$ cat src/rtl/data_mem_arbiter_pkg.sv
// Shared encodings for the data memory arbiter: FSM states and requester selects.
package arb_pkg;

   typedef enum logic {
      S_CPU = 1'b0,
      S_DMA = 1'b1
   } arb_state_e;

   typedef enum logic {
      SEL_CPU = 1'b0,
      SEL_DMA = 1'b1
   } arb_sel_e;

   // Bits needed to hold a counter value in 0..max.
   function automatic int unsigned cnt_width(input int unsigned max);
      return (max < 1) ? 1 : $clog2(max + 1);
   endfunction

endpackage

$ cat src/rtl/data_mem_arbiter_if.sv
// Bus bundle around the arbiter: CPU load/store side, DMA side, DataMemory side.
// slave = arbiter view, master = environment (CPU, DMA and memory) view.
interface data_mem_arbiter_if #(
   parameter int ADDR_W = 32,
   parameter int DATA_W = 32
);
   logic              cpu_req;
   logic              cpu_we;
   logic [ADDR_W-1:0] cpu_addr;
   logic [DATA_W-1:0] cpu_wdata;
   logic [2:0]        cpu_size;
   logic [DATA_W-1:0] cpu_rdata;
   logic              cpu_stall;

   logic              dma_req;
   logic              dma_lock;
   logic              dma_we;
   logic [ADDR_W-1:0] dma_addr;
   logic [DATA_W-1:0] dma_wdata;
   logic [2:0]        dma_size;
   logic              dma_gnt;
   logic [DATA_W-1:0] dma_rdata;

   logic [ADDR_W-1:0] mem_addr;
   logic [DATA_W-1:0] mem_wdata;
   logic [2:0]        mem_size;
   logic              mem_we;
   logic              mem_re;
   logic [DATA_W-1:0] mem_rdata;

   modport slave (
      input  cpu_req, cpu_we, cpu_addr, cpu_wdata, cpu_size,
      output cpu_rdata, cpu_stall,
      input  dma_req, dma_lock, dma_we, dma_addr, dma_wdata, dma_size,
      output dma_gnt, dma_rdata,
      output mem_addr, mem_wdata, mem_size, mem_we, mem_re,
      input  mem_rdata
   );

   modport master (
      output cpu_req, cpu_we, cpu_addr, cpu_wdata, cpu_size,
      input  cpu_rdata, cpu_stall,
      output dma_req, dma_lock, dma_we, dma_addr, dma_wdata, dma_size,
      input  dma_gnt, dma_rdata,
      input  mem_addr, mem_wdata, mem_size, mem_we, mem_re,
      output mem_rdata
   );
endinterface

$ cat src/rtl/data_mem_arbiter_sat_counter.sv
// Saturating up-counter with synchronous clear (clear wins over increment).
module arb_sat_counter #(
   parameter int MAX = 4,
   parameter int W   = 3
) (
   input  logic         clk,
   input  logic         rst_n,
   input  logic         clr,
   input  logic         inc,
   output logic [W-1:0] count
);
   localparam logic [W-1:0] MAX_V = W'(MAX);

   // Count register: clear, else increment until MAX is reached.
   always_ff @(posedge clk or negedge rst_n) begin
      if (!rst_n) begin
         count <= '0;
      end else if (clr) begin
         count <= '0;
      end else if (inc && (count != MAX_V)) begin
         count <= count + W'(1);
      end
   end
endmodule

$ cat src/rtl/data_mem_arbiter.sv
// Shares the DataMemory port between the CPU load/store path and a DMA requester.
// CPU has priority; DMA starvation bounded by MAX_WAIT, locked bursts by BURST_MAX.
//
//   state | meaning
//   S_CPU | normal arbitration: CPU wins unless DMA has waited MAX_WAIT cycles
//   S_DMA | locked DMA burst in progress: DMA owns the port while requesting
module data_mem_arbiter
   import arb_pkg::*;
#(
   parameter int ADDR_W    = 32,
   parameter int DATA_W    = 32,
   parameter int MAX_WAIT  = 4,
   parameter int BURST_MAX = 8
) (
   input  logic                clk,
   input  logic                rst_n,
   data_mem_arbiter_if.slave   bus
);
   localparam int WAIT_W = cnt_width(MAX_WAIT);
   localparam int BEAT_W = cnt_width(BURST_MAX);
   localparam logic [WAIT_W-1:0] WAIT_MAX_V  = WAIT_W'(MAX_WAIT);
   localparam logic [BEAT_W-1:0] BURST_MAX_V = BEAT_W'(BURST_MAX);
   localparam bit BURST_EN = (BURST_MAX > 1);

   arb_state_e        state;
   arb_state_e        state_nxt;
   arb_sel_e          sel;
   logic              dma_win;
   logic              wait_inc;
   logic              beat_clr;
   logic [WAIT_W-1:0] wait_cnt;
   logic [BEAT_W-1:0] beat_cnt;
   logic [BEAT_W-1:0] beat_nxt;
   logic [ADDR_W-1:0] sel_addr;
   logic [DATA_W-1:0] sel_wdata;
   logic [2:0]        sel_size;
   logic              sel_we;
   logic              sel_re;

   // State register.
   always_ff @(posedge clk or negedge rst_n) begin
      if (!rst_n) begin
         state <= S_CPU;
      end else begin
         state <= state_nxt;
      end
   end

   // Grant decision and next state.
   always_comb begin
      dma_win   = 1'b0;
      state_nxt = state;
      beat_nxt  = beat_cnt + BEAT_W'(1);
      case (state)
         S_CPU: begin
            dma_win = bus.dma_req & (~bus.cpu_req | (wait_cnt == WAIT_MAX_V));
            if (dma_win && bus.dma_lock && BURST_EN) begin
               state_nxt = S_DMA;
            end
         end
         S_DMA: begin
            dma_win = bus.dma_req;
            if (!bus.dma_req || !bus.dma_lock || (beat_nxt == BURST_MAX_V)) begin
               state_nxt = S_CPU;
            end
         end
         default: state_nxt = S_CPU;
      endcase
   end

   // Staying in (or entering) S_DMA always means a granted beat, so beat_cnt
   // counts exactly while the burst lives and is cleared otherwise.
   assign beat_clr = (state_nxt == S_CPU);
   assign wait_inc = bus.dma_req & ~dma_win;

   arb_sat_counter #(.MAX(MAX_WAIT), .W(WAIT_W)) u_wait_cnt (
      .clk   (clk),
      .rst_n (rst_n),
      .clr   (~wait_inc),
      .inc   (wait_inc),
      .count (wait_cnt)
   );

   arb_sat_counter #(.MAX(BURST_MAX), .W(BEAT_W)) u_beat_cnt (
      .clk   (clk),
      .rst_n (rst_n),
      .clr   (beat_clr),
      .inc   (~beat_clr),
      .count (beat_cnt)
   );

   // Winner mux; with no DMA win the CPU side is selected even when idle.
   always_comb begin
      sel       = dma_win ? SEL_DMA : SEL_CPU;
      sel_addr  = bus.cpu_addr;
      sel_wdata = bus.cpu_wdata;
      sel_size  = bus.cpu_size;
      sel_we    = bus.cpu_req & bus.cpu_we;
      sel_re    = bus.cpu_req & ~bus.cpu_we;
      if (sel == SEL_DMA) begin
         sel_addr  = bus.dma_addr;
         sel_wdata = bus.dma_wdata;
         sel_size  = bus.dma_size;
         sel_we    = bus.dma_req & bus.dma_we;
         sel_re    = bus.dma_req & ~bus.dma_we;
      end
   end

   // Strobes are gated by rst_n so an asserted reset kills an in-flight beat at once.
   assign bus.mem_addr  = sel_addr;
   assign bus.mem_wdata = sel_wdata;
   assign bus.mem_size  = sel_size;
   assign bus.mem_we    = sel_we & rst_n;
   assign bus.mem_re    = sel_re & rst_n;
   assign bus.dma_gnt   = dma_win & rst_n;
   assign bus.cpu_stall = bus.cpu_req & dma_win & rst_n;
   assign bus.cpu_rdata = bus.mem_rdata;
   assign bus.dma_rdata = bus.mem_rdata;
endmodule

$ cat src/flat_wrapper.sv
// flat-port wrapper written by rule: the top's interface ports become plain ports
module data_mem_arbiter_flat import arb_pkg::*;
#(
   parameter int ADDR_W    = 32,
   parameter int DATA_W    = 32,
   parameter int MAX_WAIT  = 4,
   parameter int BURST_MAX = 8
)
  (clk, rst_n, bus_cpu_req, bus_cpu_we, bus_cpu_addr, bus_cpu_wdata, bus_cpu_size, bus_cpu_rdata, bus_cpu_stall, bus_dma_req, bus_dma_lock, bus_dma_we, bus_dma_addr, bus_dma_wdata, bus_dma_size, bus_dma_gnt, bus_dma_rdata, bus_mem_addr, bus_mem_wdata, bus_mem_size, bus_mem_we, bus_mem_re, bus_mem_rdata);
  data_mem_arbiter_if #(.ADDR_W(ADDR_W), .DATA_W(DATA_W)) bus_i ();
  input  logic clk;
  input  logic rst_n;
  input wire logic [$bits(bus_i.cpu_req)-1:0] bus_cpu_req;
  input wire logic [$bits(bus_i.cpu_we)-1:0] bus_cpu_we;
  input wire logic [$bits(bus_i.cpu_addr)-1:0] bus_cpu_addr;
  input wire logic [$bits(bus_i.cpu_wdata)-1:0] bus_cpu_wdata;
  input wire logic [$bits(bus_i.cpu_size)-1:0] bus_cpu_size;
  output wire logic [$bits(bus_i.cpu_rdata)-1:0] bus_cpu_rdata;
  output wire logic [$bits(bus_i.cpu_stall)-1:0] bus_cpu_stall;
  input wire logic [$bits(bus_i.dma_req)-1:0] bus_dma_req;
  input wire logic [$bits(bus_i.dma_lock)-1:0] bus_dma_lock;
  input wire logic [$bits(bus_i.dma_we)-1:0] bus_dma_we;
  input wire logic [$bits(bus_i.dma_addr)-1:0] bus_dma_addr;
  input wire logic [$bits(bus_i.dma_wdata)-1:0] bus_dma_wdata;
  input wire logic [$bits(bus_i.dma_size)-1:0] bus_dma_size;
  output wire logic [$bits(bus_i.dma_gnt)-1:0] bus_dma_gnt;
  output wire logic [$bits(bus_i.dma_rdata)-1:0] bus_dma_rdata;
  output wire logic [$bits(bus_i.mem_addr)-1:0] bus_mem_addr;
  output wire logic [$bits(bus_i.mem_wdata)-1:0] bus_mem_wdata;
  output wire logic [$bits(bus_i.mem_size)-1:0] bus_mem_size;
  output wire logic [$bits(bus_i.mem_we)-1:0] bus_mem_we;
  output wire logic [$bits(bus_i.mem_re)-1:0] bus_mem_re;
  input wire logic [$bits(bus_i.mem_rdata)-1:0] bus_mem_rdata;
  assign bus_i.cpu_req = bus_cpu_req;
  assign bus_i.cpu_we = bus_cpu_we;
  assign bus_i.cpu_addr = bus_cpu_addr;
  assign bus_i.cpu_wdata = bus_cpu_wdata;
  assign bus_i.cpu_size = bus_cpu_size;
  assign bus_cpu_rdata = bus_i.cpu_rdata;
  assign bus_cpu_stall = bus_i.cpu_stall;
  assign bus_i.dma_req = bus_dma_req;
  assign bus_i.dma_lock = bus_dma_lock;
  assign bus_i.dma_we = bus_dma_we;
  assign bus_i.dma_addr = bus_dma_addr;
  assign bus_i.dma_wdata = bus_dma_wdata;
  assign bus_i.dma_size = bus_dma_size;
  assign bus_dma_gnt = bus_i.dma_gnt;
  assign bus_dma_rdata = bus_i.dma_rdata;
  assign bus_mem_addr = bus_i.mem_addr;
  assign bus_mem_wdata = bus_i.mem_wdata;
  assign bus_mem_size = bus_i.mem_size;
  assign bus_mem_we = bus_i.mem_we;
  assign bus_mem_re = bus_i.mem_re;
  assign bus_i.mem_rdata = bus_mem_rdata;
  data_mem_arbiter #(.ADDR_W(ADDR_W), .DATA_W(DATA_W), .MAX_WAIT(MAX_WAIT), .BURST_MAX(BURST_MAX)) u_core (.clk(clk), .rst_n(rst_n), .bus(bus_i));
endmodule
$ cat config.mk
export PLATFORM = asap7
export DESIGN_NAME = data_mem_arbiter_flat
export DESIGN_NICKNAME = d
export VERILOG_FILES = /design/src/rtl/data_mem_arbiter_pkg.sv /design/src/rtl/data_mem_arbiter_if.sv /design/src/rtl/data_mem_arbiter_sat_counter.sv /design/src/rtl/data_mem_arbiter.sv /design/src/flat_wrapper.sv
export SDC_FILE = /design/constraint.sdc
export NUM_CORES = 1
export LEC_CHECK = 0
export BUFFER_PORTS_ARGS = -buffer_cell BUFx2_ASAP7_75t_R
export CORE_ASPECT_RATIO = 1.25
export CORE_UTILIZATION = 32
export CORNER = TC
export DETAILED_ROUTE_END_ITERATION = 10
export GPL_TIMING_DRIVEN = 0
export HOLD_SLACK_MARGIN = 6.0
export PLACE_DENSITY = 0.84
export SLEW_MARGIN = 25
export SYNTH_ARGS = -nofsm -noshare
export SYNTH_HDL_FRONTEND = slang
export SYNTH_SLANG_ARGS = --single-unit
export TNS_END_PERCENT = 5
$ cat constraint.sdc
# times in ps, capacitances in fF
create_clock -name clk -period 340 [get_ports clk]
set_input_delay 68 -clock clk [delete_from_list [all_inputs] [get_ports clk]]
set_output_delay 68 -clock clk [all_outputs]
set_load 1 [all_outputs]
**Word level (Yosys, flattened, before mapping)**

Index checks and enable logic that the tools add are counted.

- Add/subtract/negate cells: 2
- Equality and inequality tests: 6
- Multiplexer cells: 14
- Bitwise operators: 17
- Reductions and logical operators: 7

Operators by type and width:

| kind | count |
|---|---|
| $mux W32 | 2 |
| $and A1 B1 Y1 | 11 |
| $mux W3 | 3 |
| $mux W4 | 2 |
| $mux W1 | 5 |
| $not A1 Y1 | 5 |
| $add A4 B1 Y4 const B | 1 |
| $eq A4 B4 Y1 const B | 1 |
| $ne A4 B4 Y1 const B | 1 |
| $pmux W1 S2 | 2 |
| $add A3 B1 Y3 const B | 1 |
| $eq A3 B3 Y1 const B | 1 |
| $logic_and A1 B1 Y1 | 3 |
| $ne A3 B3 Y1 const B | 1 |
| $logic_not A1 Y1 | 2 |
| $logic_or A1 B1 Y1 | 2 |
| $ne A2 B1 Y1 const B | 1 |
| $ne A2 B2 Y1 const B | 1 |
| $or A1 B1 Y1 | 1 |

- Register bits: 8
- Input bits: 173
- Output and inout port bits: 135
- Word-level logic and storage cells: 49

**Longest topological paths before layout**

Gate-level depths: netlist of run 1.

- Depth after elaboration: 9
- Depth in mapped cells: 6

**Cells and area by module**

Synthesis of run 1 repeated with hierarchy kept, for this count alone.

- Cell total of the unflattened synthesis: 287
- Area, all modules: 26.492 µm²

By module, submodules not included:

| module | times used | cells each | area each (µm²) |
|---|---|---|---|
| data_mem_arbiter | 1 | 245 | 20.762 |
| arb_sat_counter (u_core.u_beat_cnt) | 1 | 24 | 3.412 |
| arb_sat_counter (u_core.u_wait_cnt) | 1 | 18 | 2.318 |

**Worst setup path after synthesis of run 1**

No wires, ideal clock.

- Kind: register -> output
- Start point: register u_core.u_wait_cnt.count[0]
- End point: output port bus_mem_addr[13]
- Arrival time: 229.1 ps
- Required time: 272.0 ps
- Setup slack: 42.9 ps
- Cell stages (with the launch flop): 7
- Buffers on the path: 2
- Cell sequence: DFFASRHQNx1 -> AND2x2 -> AO32x1 -> BUFx6f -> BUFx6f -> AND2x2 -> AO21x2

- Longest elaborated chain between the ends: 6

Ends and longest elaborated chain:

| element | RTL line | source |
|---|---|---|
| start, declared | data_mem_arbiter_sat_counter.sv:10 | `output logic [W-1:0] count` |
| start signal, assigned | data_mem_arbiter_sat_counter.sv:21 | `count <= count + W'(1);` |
| $eq A3 B3 Y1 | data_mem_arbiter.sv:56 | `dma_win = bus.dma_req & (~bus.cpu_req \| (wait_cnt == WAIT_MAX_V));` |
| $or A1 B1 Y1 | data_mem_arbiter.sv:56 |  |
| $and A1 B1 Y1 | data_mem_arbiter.sv:56 |  |
| $pmux W1 S2 | data_mem_arbiter.sv:54 | `case (state)` |
| $mux W1 | data_mem_arbiter.sv:94 | `sel = dma_win ? SEL_DMA : SEL_CPU;` |
| $mux W32 | data_mem_arbiter.sv:100 | `if (sel == SEL_DMA) begin` |
| end, declared | flat_wrapper.sv:28 | `output wire logic [$bits(bus_i.mem_addr)-1:0] bus_mem_addr;` |

Every way passes these cells.

**Worst setup path in the final report of run 1**

- Start point: register u_core.u_wait_cnt.count[0]
- End point: output port bus_mem_addr[4]

The elaborated chain is that of the path after synthesis.

==> results by group, run 1 <==
Pwr
  – Final total power: 194 uW
  – Ratio of total power to cell area: roughly 3800 nW/um^2
  – Leakage power summed over all cells: 0.0494 uW
  – Worst vdd rail ir drop: 873 uV

Synthesis
  – Cell area after synthesis: 25.0 um^2
  – Mean instance size in the synthesized netlist: between 0.09 and 0.1 um^2
  – Main combinational cell family by area after synthesis: simple AND/OR/NAND/NOR gates
  – Flip-flop and latch count after synthesis: 8
  – Area share of the largest cell type after synthesis: between 20% and 30%
  – Synth top area cells: AND2x2_ASAP7_75t_R 25%, BUFx2_ASAP7_75t_R 21%, AO21x1_ASAP7_75t_R 19%
  – Sequential element share of the synthesized area: 12.1%
  – Xor-xnor portion of the synthesized cell area: 1.92%
  – Simple-Gate Fraction of Synth Area: a little under a third
  – Post-synthesis share of cell area spent on full adders, half adders and majority gates: 0%
  – Distinct cells, synth: 19
  – Yosys top cell by area: AND2x2_ASAP7_75t_R
  – Number of synthesis warnings: 1
  – Post-synthesis compound-gate area fraction: 28.2%
  – Gate count after technology mapping: 262

Clock network
  – Clock buffer count from CTS: 3
  – Clock sink count: 8
  – Clock slew seen by the registers of the worst setup and hold paths: between 10 and 15 ps
  – Library cell used as clock root buffer: BUFx2_ASAP7_75t_R
  – H-tree levels: 1
  – Clock insertion delay at the later pin of the skew report: 36 ps
  – Number of hold-repair buffers added at the cts stage: 0
  – TritonCTS clock tree: done
  – Maximum root-to-sink buffer count: 2

Routing
  – Number of detailed-route iterations in the first pass: 4
  – Routed wirelength normalized by instance count: 1.96 um
  – Total via count in the routed design: about 3600
  – Iter 0 DRT Violations: 15
  – Final ANT Viol Nets: 0
  – Via density: between 5 and 6
  – DRC violation count after routing: 0
  – Total wirelength of the detailed-routed design: roughly 1200 um

Layout
  – Final net count: 733
  – Relative area change from synthesis to final layout: 104%
  – Cell area after layout: roughly 50 um^2
  – Proportion of layout cells with a drive suffix above 1: 82.8%
  – Fin util: roughly two thirds
  – Total inserted antenna cells: 0

Global routing
  – Pin count of the biggest net entering global routing: 15
  – Vias in the first global route: 3688
  – Overflow left after global routing: 0
  – GRT Resource Usage Total: roughly an eighth
  – Wire length of the first global-routing pass: roughly 1800 um

Floorplan
  – Die X: 9.91 um
  – Placeable Area: 76.1 um^2
  – Vert. Die Dim: ~12 um
  – Floorplan die area: around 120 um^2
  – Top-Level Pins: 308
  – Initial Util: 32.9%
  – Placement Rows: 36

Critical path
  – Data arrival time at the worst-slack endpoint: 282 ps
  – Worst Setup Start Kind: flop
  – Crit end category: primary output
  – Required time at the worst-slack endpoint: approximately 270 ps
  – Depth of the worst register-to-register path: 6
  – Type of the worst setup path: flop to primary output
  – Largest driver fanout on the critical path: 10

Min path
  – Classification of the worst-slack hold path: input pin to async pin

Timing
  – Number of setup violations in the final report: 54
  – Final-report hold violation count: 0
  – Final Cycle Share: 103%
  – Clock skew after layout: 1.77 ps
  – Max-slew violation count: 0
  – Minimum period implied by the final worst setup slack: about 350 ps
  – Total Negative Setup Slacks: -294 ps
  – Worst-Margin Slew: 56.9 ps
  – Max frequency: ~2900 MHz
  – Final worst setup slack: -10.1 ps
  – Worst rel slew slack: 82.2%
  – Unrepaired setup endpoints after global routing: true

Placed design
  – Cell area after placement: 47.5 um^2
  – Detailed placement HPWL: ~1100 um
  – Gpl congestion: 0.603
  – Buffers on Ports: 275

Status
  – Result of the run: finished with violations
  – Failing checks: setup timing

Job
  – Max-Cap Viols: 0
[registers in the layout, indices dropped and copies added (netlist names)]
register and flops:
u_core.u_wait_cnt.count 3, u_core.state 1, u_core.u_beat_cnt.count 4
[routing by layer]
metal	GRT usage (%)	share of wire (%)	up-vias	routed length [um]
M7	0	0	-	0
M6	0	0	0	0
M5	6.62	12	0	152
M4	8.44	19	168	230
M3	22.8	40	401	496
M2	20.8	29	1653	354
M1	-	-	1380	-
[cell type report]
type | instances | area [um^2]
Timing Repair Buffer | 286 | 22.1
Inverter | 8 | 0.350
Fill cell | 433 | 25.2
Tie cell | 8 | 0.350
Clock buffer | 3 | 0.219
Tap cell | 72 | 2.10
Multi-Input combinational cell | 166 | 15.7
Buffer | 79 | 7.06
Sequential cell | 8 | 3.03
[where the power goes]
part           total (uW)  leakage, uW  switching (uW)  internal, uW
combinational         158       0.0480            53.5           105
clock                17.5     0.000205            8.54          9.00
sequential           17.9      0.00117           0.657          17.3
total                 194       0.0494            62.7           131
[worst max-delay path, cell delays in order, from the launching register on]
cell and delay [ps]:
DFFASRHQNx1_ASAP7_75t_R 63, AND2x2_ASAP7_75t_R 26, AO32x1_ASAP7_75t_R 39, BUFx6f_ASAP7_75t_R 31, BUFx12f_ASAP7_75t_R 22, AND2x2_ASAP7_75t_R 19
AO21x1_ASAP7_75t_R 23, BUFx3_ASAP7_75t_R 20
[logic make-up (layout without fill, tap and decap cells)]
group                  count (synthesis)  count (layout)
AND/OR/NAND/NOR                       87              87
flip-flops                             8               8
XOR/XNOR                               3               3
AO/OA/AOI/OAI                         76              76
buffers and inverters                 87             376
other                                  1               8
[worst paths after layout]
check	start	slack, ps	endpoint
max in group asynchronous	rst_n	291	u_core.u_beat_cnt.count[2]
hold reg to reg	u_core.u_beat_cnt.count[0]	77	u_core.u_beat_cnt.count[0]
hold / removal	rst_n	34	u_core.u_wait_cnt.count[0]
setup reg to reg	u_core.state	100	u_core.u_beat_cnt.count[0]
min in group clk	bus_dma_lock	50	u_core.u_beat_cnt.count[3]
setup / recovery	u_core.u_wait_cnt.count[0]	-10	bus_mem_addr[4]
[Yosys cell counts]
cell type	number
DFFASRHQNx1_ASAP7_75t_R	8
AND5x1_ASAP7_75t_R	1
INVx1_ASAP7_75t_R	8
BUFx6f_ASAP7_75t_R	7
OAI21x1_ASAP7_75t_R	2
OR3x1_ASAP7_75t_R	3
XOR2x2_ASAP7_75t_R	3
AND2x2_ASAP7_75t_R	71
AND3x1_ASAP7_75t_R	9
AND3x4_ASAP7_75t_R	1
TIEHIx1_ASAP7_75t_R	1
AO32x1_ASAP7_75t_R	1
NAND2x1_ASAP7_75t_R	1
BUFx3_ASAP7_75t_R	1
OA211x2_ASAP7_75t_R	2
AO21x2_ASAP7_75t_R	17
AO21x1_ASAP7_75t_R	54
AND4x1_ASAP7_75t_R	1
BUFx2_ASAP7_75t_R	71
[timing repair]
item / in CTS / in global routing
setup buffers: 8 / 0
endpoints found under the setup margin: 69 / 69
cloned: 2 / 1
gates resized for setup: 51 / 29
pin swaps: 3 / 3
[per-stage QoR]
| stage | cells | hold WS, ps | setup slack, ps |
|---|---|---|---|
| final | 630 | 33.7 | -10.1 |
| after detailed placement | 616 | 73.3 | 7.33 |
| after floorplan | 269 | 46.8 | 42.9 |
| after global routing | 630 | 33.6 | -16.0 |
| after CTS | 629 | 32.7 | -6.82 |
| after global placement | 616 | 72.9 | 9.08 |
[cells in the final DEF (no fill, tap or decap)]
master,instances
XOR2x2_ASAP7_75t_R,3
AND4x1_ASAP7_75t_R,1
NAND2x1_ASAP7_75t_R,1
BUFx4f_ASAP7_75t_R,1
AND5x1_ASAP7_75t_R,1
BUFx6f_ASAP7_75t_R,5
TIEHIx1_ASAP7_75t_R,8
AO21x1_ASAP7_75t_R,54
AND3x4_ASAP7_75t_R,1
BUFx3_ASAP7_75t_R,68
DFFASRHQNx1_ASAP7_75t_R,8
AND3x1_ASAP7_75t_R,9
BUFx12f_ASAP7_75t_R,6
INVx1_ASAP7_75t_R,8
AO32x1_ASAP7_75t_R,1
AND2x2_ASAP7_75t_R,64
BUFx2_ASAP7_75t_R,288
AO21x2_ASAP7_75t_R,17
OAI21x1_ASAP7_75t_R,2
OA211x2_ASAP7_75t_R,2
AND2x4_ASAP7_75t_R,7
OR3x1_ASAP7_75t_R,3
(Power assumes the default switching activity.)
==> run 2: changes to the inputs <==
- ABC_AREA: not set -> 1
- CORE_UTILIZATION: 32 -> 35
- PLACE_DENSITY: 0.84 -> 0.83
==> run 2 against run 1 <==
- the flow still finishes with violations (setup timing)
- routed wire length down 8.4%
- critical path type unchanged
- via count up 3.0%
- largest cell class unchanged
- critical endpoint is now bus_mem_wdata[26]
- highest routed layer unchanged
- critical path depth up 1
- sequential share of layout area down 0.52 points
- register-to-register slack better by 17 ps
==> results by group, run 2 <==
Floorplan
  – Floorplan die area: 131 um^2
  – Top-Level Pins: 308
  – Die X: 10.4 um
  – Vert. Die Dim: 12.5 um
  – Placement Rows: 38
  – Initial Util: 36.2%
  – Placeable Area: ~86 um^2

Timing
  – Final-report hold violation count: 0
  – Unrepaired setup endpoints after global routing: true
  – Worst-Margin Slew: 67.8 ps
  – Clock skew after layout: 1.72 ps
  – Minimum period implied by the final worst setup slack: 340 ps
  – Final worst setup slack: -0.0810 ps
  – Worst rel slew slack: 78.8%
  – Max-slew violation count: 0
  – Final Cycle Share: 100%
  – Max frequency: between 2000 and 3000 MHz
  – Number of setup violations in the final report: 1

Layout
  – Total inserted antenna cells: 0
  – Flip-flop count of the largest register, all copies and words added: 4
  – Most frequent cells in the layout: 326 x BUFx2_ASAP7_75t_R, 75 x INVx1_ASAP7_75t_R, 71 x OAI21x1_ASAP7_75t_R
  – Final net count: 802
  – Register with the highest flop count: u_core.u_beat_cnt.count
  – Proportion of layout cells with a drive suffix above 1: 60.3%
  – Relative area change from synthesis to final layout: 79.1%
  – Fin util: 64.9%
  – Most common cell after layout, fill and taps aside: BUFx2_ASAP7_75t_R
  – Largest registers: u_core.u_beat_cnt.count (4), u_core.u_wait_cnt.count (3), u_core.state (1)
  – Cell area after layout: 55.7 um^2

Pwr
  – Switching power as a share of total power: 41.5%
  – Clock network fraction of total power: a little under a tenth
  – Power dissipated by switching net loads: 81.8 uW
  – Worst vdd rail ir drop: 881 uV
  – Ratio of total power to cell area: between 3000 and 4000 nW/um^2
  – Proportion of power drawn by combinational gates: 81.8%
  – Leakage power summed over all cells: between 0.04 and 0.05 uW
  – Internal power of the cells: 115 uW
  – Sequential share of power: 9.0%

Status
  – Result of the run: finished with violations
  – Failing checks: setup timing

Synthesis
  – Commonest cells in the synthesized netlist: 75 x INVx1_ASAP7_75t_R, 71 x NAND2x1_ASAP7_75t_R, 71 x OAI21x1_ASAP7_75t_R, 67 x BUFx2_ASAP7_75t_R, 8 x DFFASRHQNx1_ASAP7_75t_R
  – Ys flop type: DFFASRHQNx1_ASAP7_75t_R
  – Number of synthesis warnings: 1
  – Yosys top cell by area: OAI21x1_ASAP7_75t_R
  – Leading cell type by number of instances after synthesis: INVx1_ASAP7_75t_R
  – Mean instance size in the synthesized netlist: 0.0932 um^2
  – Flip-flop and latch count after synthesis: 8
  – Gate count after technology mapping: ~330
  – Distinct cells, synth: 21
  – Synth top area cells: OAI21x1_ASAP7_75t_R 27%, NAND2x1_ASAP7_75t_R 20%, BUFx2_ASAP7_75t_R 16%
  – Cell area after synthesis: around 31 um^2
  – Sequential element share of the synthesized area: 9.74%
  – Area share of the largest cell type after synthesis: 26.6%
  – Fraction of registers with async set/reset: 100%

Critical path
  – Largest driver fanout on the critical path: 10
  – Type of the worst setup path: flop to primary output
  – Worst Setup Start Kind: flop
  – Crit end category: primary output
  – Depth of the worst register-to-register path: 6
  – Data arrival time at the worst-slack endpoint: 272 ps
  – Required time at the worst-slack endpoint: 272 ps
  – Critical register-to-register path endpoint: u_core.u_beat_cnt.count[0]
  – Worst reg2reg startpoint: u_core.u_wait_cnt.count[0]
  – Start point of the critical path: u_core.u_wait_cnt.count[0]
  – End of the critical path: bus_mem_wdata[26]
  – Register-to-register path setup slack: 117 ps

Routing
  – DRC violation count after routing: 0
  – Final ANT Viol Nets: 0
  – Routed wirelength normalized by instance count: roughly 1.6 um
  – Iter 0 DRT Violations: 37
  – Total wirelength of the detailed-routed design: 1130 um
  – Total via count in the routed design: roughly 3700
  – Via density: 5.28
  – Number of detailed-route iterations in the first pass: 3

Clock network
  – Maximum root-to-sink buffer count: 2
  – Clock sink count: 8
  – H-tree levels: 1
  – Clock slew seen by the registers of the worst setup and hold paths: 15 ps
  – TritonCTS clock tree: done
  – Clock insertion delay at the later pin of the skew report: 37 ps
  – Number of hold-repair buffers added at the cts stage: 0
  – Clock buffer count from CTS: 3
  – Library cell used as clock root buffer: BUFx2_ASAP7_75t_R

Global routing
  – Vias in the first global route: around 4000
  – Pin count of the biggest net entering global routing: 11
  – GRT Resource Usage Total: 10.1%
  – Overflow left after global routing: 0
  – Wire length of the first global-routing pass: about 1800 um

Job
  – Max-Cap Viols: 0

Placed design
  – Buffers on Ports: 274
  – Detailed placement HPWL: approximately 1100 um
  – Place WS: between 3 and 4 ps
  – Cell area after placement: between 50 and 60 um^2
  – Gpl congestion: 0.559

Min path
  – Classification of the worst-slack hold path: input pin to async pin
## run 2: what timing repair did
| action | in CTS | in global routing |
|---|---|---|
| setup buffers | 5 | 3 |
| pin swaps | 4 | 5 |
| gates cloned | 1 | 0 |
| gates resized for setup | 16 | 15 |
| setup endpoints to repair | 68 | 68 |
| hold endpoints to repair | 0 | 0 |
## run 2: power groups by stage
stage	combinational, uW	sequential [uW]	clock [uW]
floorplan	80.1	18.2	0
global placement	151	18.3	0
detailed placement	153	18.4	0
CTS	159	17.9	18.3
global route	169	17.9	19.3
finish	161	17.8	18.1
## run 2: kinds of logic (layout without fill, tap and decap cells)
kind of cell / Yosys count / count (layout) / share of synthesized area, %
buffers and inverters: 155 / 441 / 32.2
and+or+nand+nor: 91 / 91 / 27.8
DFF: 8 / 8 / 9.74
AOI/OAI and AO/OA: 75 / 75 / 28.0
xor gates and xnor gates: 4 / 4 / 2.06
other: 1 / 8 / 0.141
## run 2: through the flow
stage	setup TNS, ps	instances	hold slack, ps	power, uW
after global routing	-512	703	26.8	207
after floorplan	0	341	46.8	98.3
after detailed placement	0	691	69.5	171
after global placement	0	691	68.7	170
after CTS	-345	700	27.2	195
final	-0.0810	703	27.5	197
## run 2: cell type report
type                       count  area [um^2]
inverter                      75         3.28
multi-input combinational    170         18.2
clock buffer                   3        0.219
tap                           76         2.22
fill                         496         30.1
timing repair buffer         283         21.2
sequential                     8         3.03
buffer                        80         7.28
tie                            8        0.350
## run 2: worst max-delay path: stages, from the launching register on
cell and delay (ps):
DFFASRHQNx1_ASAP7_75t_R 67, NAND2x1_ASAP7_75t_R 18, OAI21x1_ASAP7_75t_R 24, NAND2x2_ASAP7_75t_R 25, BUFx12f_ASAP7_75t_R 27, BUFx12f_ASAP7_75t_R 22, NAND2x1_ASAP7_75t_R 15, OAI21x1_ASAP7_75t_R 12
BUFx2_ASAP7_75t_R 21
## run 2: routing by layer
layer | GRT usage (%) | share of wire (%) | wire length (um)
M7 | 0 | 0 | 0
M6 | 0 | 0 | 0
M5 | 7.34 | 13 | 152
M4 | 6.48 | 16 | 183
M3 | 18.6 | 41 | 468
M2 | 17.9 | 29 | 325
## run 2: worst min-delay path by stage
stage,from,end,slack (ps),cells past startpoint
4_1_cts,rst_n,u_core.u_beat_cnt.count[3],27,1
2_1_floorplan,rst_n,u_core.state,47,0
3_3_place_gp,rst_n,u_core.u_beat_cnt.count[3],69,1
6_report,rst_n,u_core.u_beat_cnt.count[3],28,1
3_5_place_dp,rst_n,u_core.u_beat_cnt.count[3],69,1
5_1_grt,rst_n,u_core.u_beat_cnt.count[1],27,1
==> run 3: changes to the inputs <==
- CORE_UTILIZATION: 35 -> 38
- PLACE_DENSITY: 0.83 -> 0.89
- clock period: 340 -> 400 ps (I/O delays scaled with it)
==> run 3 against run 2 <==
- the run now ends clean
- design area shrank 3.5%
- setup slack improved by 30 ps
- via count fell by 0.78%
- power down 19%
- flip-flop and latch count is the same
- final cell count is 1.6% lower
- routed wire length fell by 0.18%
==> results by group, run 3 (synthesis results as in run 2) <==
Status
  – Result of the run: finished clean

Clock network
  – Library cell used as clock root buffer: BUFx2_ASAP7_75t_R
  – Maximum root-to-sink buffer count: 2
  – Clock insertion delay at the later pin of the skew report: approximately 37 ps
  – Clock slew seen by the registers of the worst setup and hold paths: 15 ps
  – TritonCTS clock tree: done
  – Clock sink count: 8
  – H-tree levels: 1
  – Number of instances resized during post-cts repair: 0
  – Number of hold-repair buffers added at the cts stage: 0
  – Clock buffer count from CTS: 3
  – Post-CTS setup buffers: 0

Timing
  – Total Negative Setup Slacks: 0 ps
  – Final worst setup slack: around 30 ps
  – Minimum period implied by the final worst setup slack: ~370 ps
  – Max-slew violation count: 0
  – Clock skew after layout: around 2 ps
  – Worst-case hold slack: 38.6 ps
  – Max frequency: about 2700 MHz
  – Unrepaired setup endpoints after global routing: false
  – Number of setup violations in the final report: 0
  – Worst-Margin Slew: 71.2 ps
  – Final Cycle Share: 92.6%
  – Worst rel slew slack: 77.8%
  – Final-report hold violation count: 0

Routing
  – M2 Wirelength: 296 um
  – Total via count in the routed design: 3681
  – M4 wire len: 204 um
  – Total wirelength of the detailed-routed design: between 1000 and 1500 um
  – Iter 0 DRT Violations: 53
  – Number of detailed-route iterations in the first pass: 2
  – Final ANT Viol Nets: 0
  – Via density: 5.32
  – M3 wire len: ~480 um
  – Routed wirelength normalized by instance count: 1.63 um
  – DRC violation count after routing: 0

Floorplan
  – Top-Level Pins: approximately 300
  – Die X: 10.1 um
  – Initial Util: 38.7%
  – Placement Rows: 37
  – Floorplan die area: 122 um^2
  – Vert. Die Dim: 12.1 um
  – Placeable Area: around 80 um^2

Pwr
  – Worst vdd rail ir drop: around 740 uV
  – Ratio of total power to cell area: around 3000 nW/um^2
  – Leakage power summed over all cells: 0.0416 uW

Global routing
  – GRT Resource Usage Total: 10.8%
  – Wire length of the first global-routing pass: 1740 um
  – Overflow left after global routing: 0
  – Pin count of the biggest net entering global routing: 11
  – Vias in the first global route: 3865

Layout
  – Flip-flop count of the largest register, all copies and words added: 4
  – Most frequent cells in the layout: 344 x BUFx2_ASAP7_75t_R, 75 x INVx1_ASAP7_75t_R, 71 x NAND2x1_ASAP7_75t_R, 71 x OAI21x1_ASAP7_75t_R
  – Final std cells w/o fill: between 600 and 700
  – Total inserted antenna cells: 0
  – Largest registers: u_core.u_beat_cnt.count (4), u_core.u_wait_cnt.count (3), u_core.state (1)
  – Proportion of layout cells with a drive suffix above 1: 59.2%
  – Final net count: 793
  – Most common cell after layout, fill and taps aside: BUFx2_ASAP7_75t_R
  – Relative area change from synthesis to final layout: 72.8%
  – Register with the highest flop count: u_core.u_beat_cnt.count

Placed design
  – Place WS: 40.7 ps
  – Gpl congestion: 0.605
  – Placed insts: 689
  – Buffers on Ports: approximately 270
  – Detailed placement HPWL: roughly 1100 um

Critical path
  – Largest driver fanout on the critical path: 10
  – Register-to-register path setup slack: ~160 ps
  – Data arrival time at the worst-slack endpoint: 290 ps
  – Critical register-to-register path endpoint: u_core.u_beat_cnt.count[0]
  – Worst reg2reg startpoint: u_core.state
  – Depth of the worst register-to-register path: 6
  – Crit end category: primary output
  – Required time at the worst-slack endpoint: between 300 and 400 ps
  – Worst Setup Start Kind: flop
  – Type of the worst setup path: flop to primary output

Job
  – Max-Cap Viols: 0

Min path
  – Classification of the worst-slack hold path: input pin to async pin
-- run 3: through the flow --
step	power [uW]	instance area, um^2	util [%]
detailed placement	146	53.6	66.6
finish	160	53.8	66.9
global route	167	53.8	66.9
CTS	161	53.8	66.9
global placement	144	53.6	66.6
floorplan	83.6	31.4	-
-- run 3: cell type report --
class                      count  area (um^2)
buffer                        80         6.75
clock buffer                   3        0.219
fill                         448         26.6
inverter                      75         3.28
multi-input combinational    170         18.0
sequential                     8         3.03
tap                           74         2.16
tie                            8        0.350
timing repair buffer         274         20.0
-- run 3: worst max path at each step --
stage | from | endpoint | slack, ps | cells after the start
6_report | u_core.state | bus_mem_wdata[29] | 30 | 8
5_1_grt | u_core.u_wait_cnt.count[0] | bus_mem_wdata[29] | 18 | 8
4_1_cts | u_core.state | bus_mem_wdata[29] | 29 | 8
3_5_place_dp | bus_cpu_req | bus_mem_wdata[29] | 41 | 9
3_3_place_gp | bus_cpu_req | bus_mem_wdata[26] | 44 | 9
2_1_floorplan | bus_cpu_req | bus_mem_addr[0] | 103 | 7
-- run 3: power breakdown --
part           switching (uW)  leakage, uW  internal (uW)
combinational            59.9       0.0402           69.5
clock                    7.44     0.000205           7.64
sequential              0.665      0.00116           14.6
-- run 3: routing by layer --
metal | GRT usage, % | share of wire, %
M3 | 21.3 | 43
M4 | 7.12 | 18
M5 | 6.80 | 13
M6 | 0 | 0
M7 | 0 | 0
M2 | 18.1 | 26
-- run 3: critical path: stages, from the launching register on --
cell	delay, ps
DFFASRHQNx1_ASAP7_75t_R	70
AND2x2_ASAP7_75t_R	32
OAI21x1_ASAP7_75t_R	17
NAND2x2_ASAP7_75t_R	26
BUFx12f_ASAP7_75t_R	28
BUFx6f_ASAP7_75t_R	25
NAND2x1_ASAP7_75t_R	16
OAI21x1_ASAP7_75t_R	13
BUFx2_ASAP7_75t_R	22
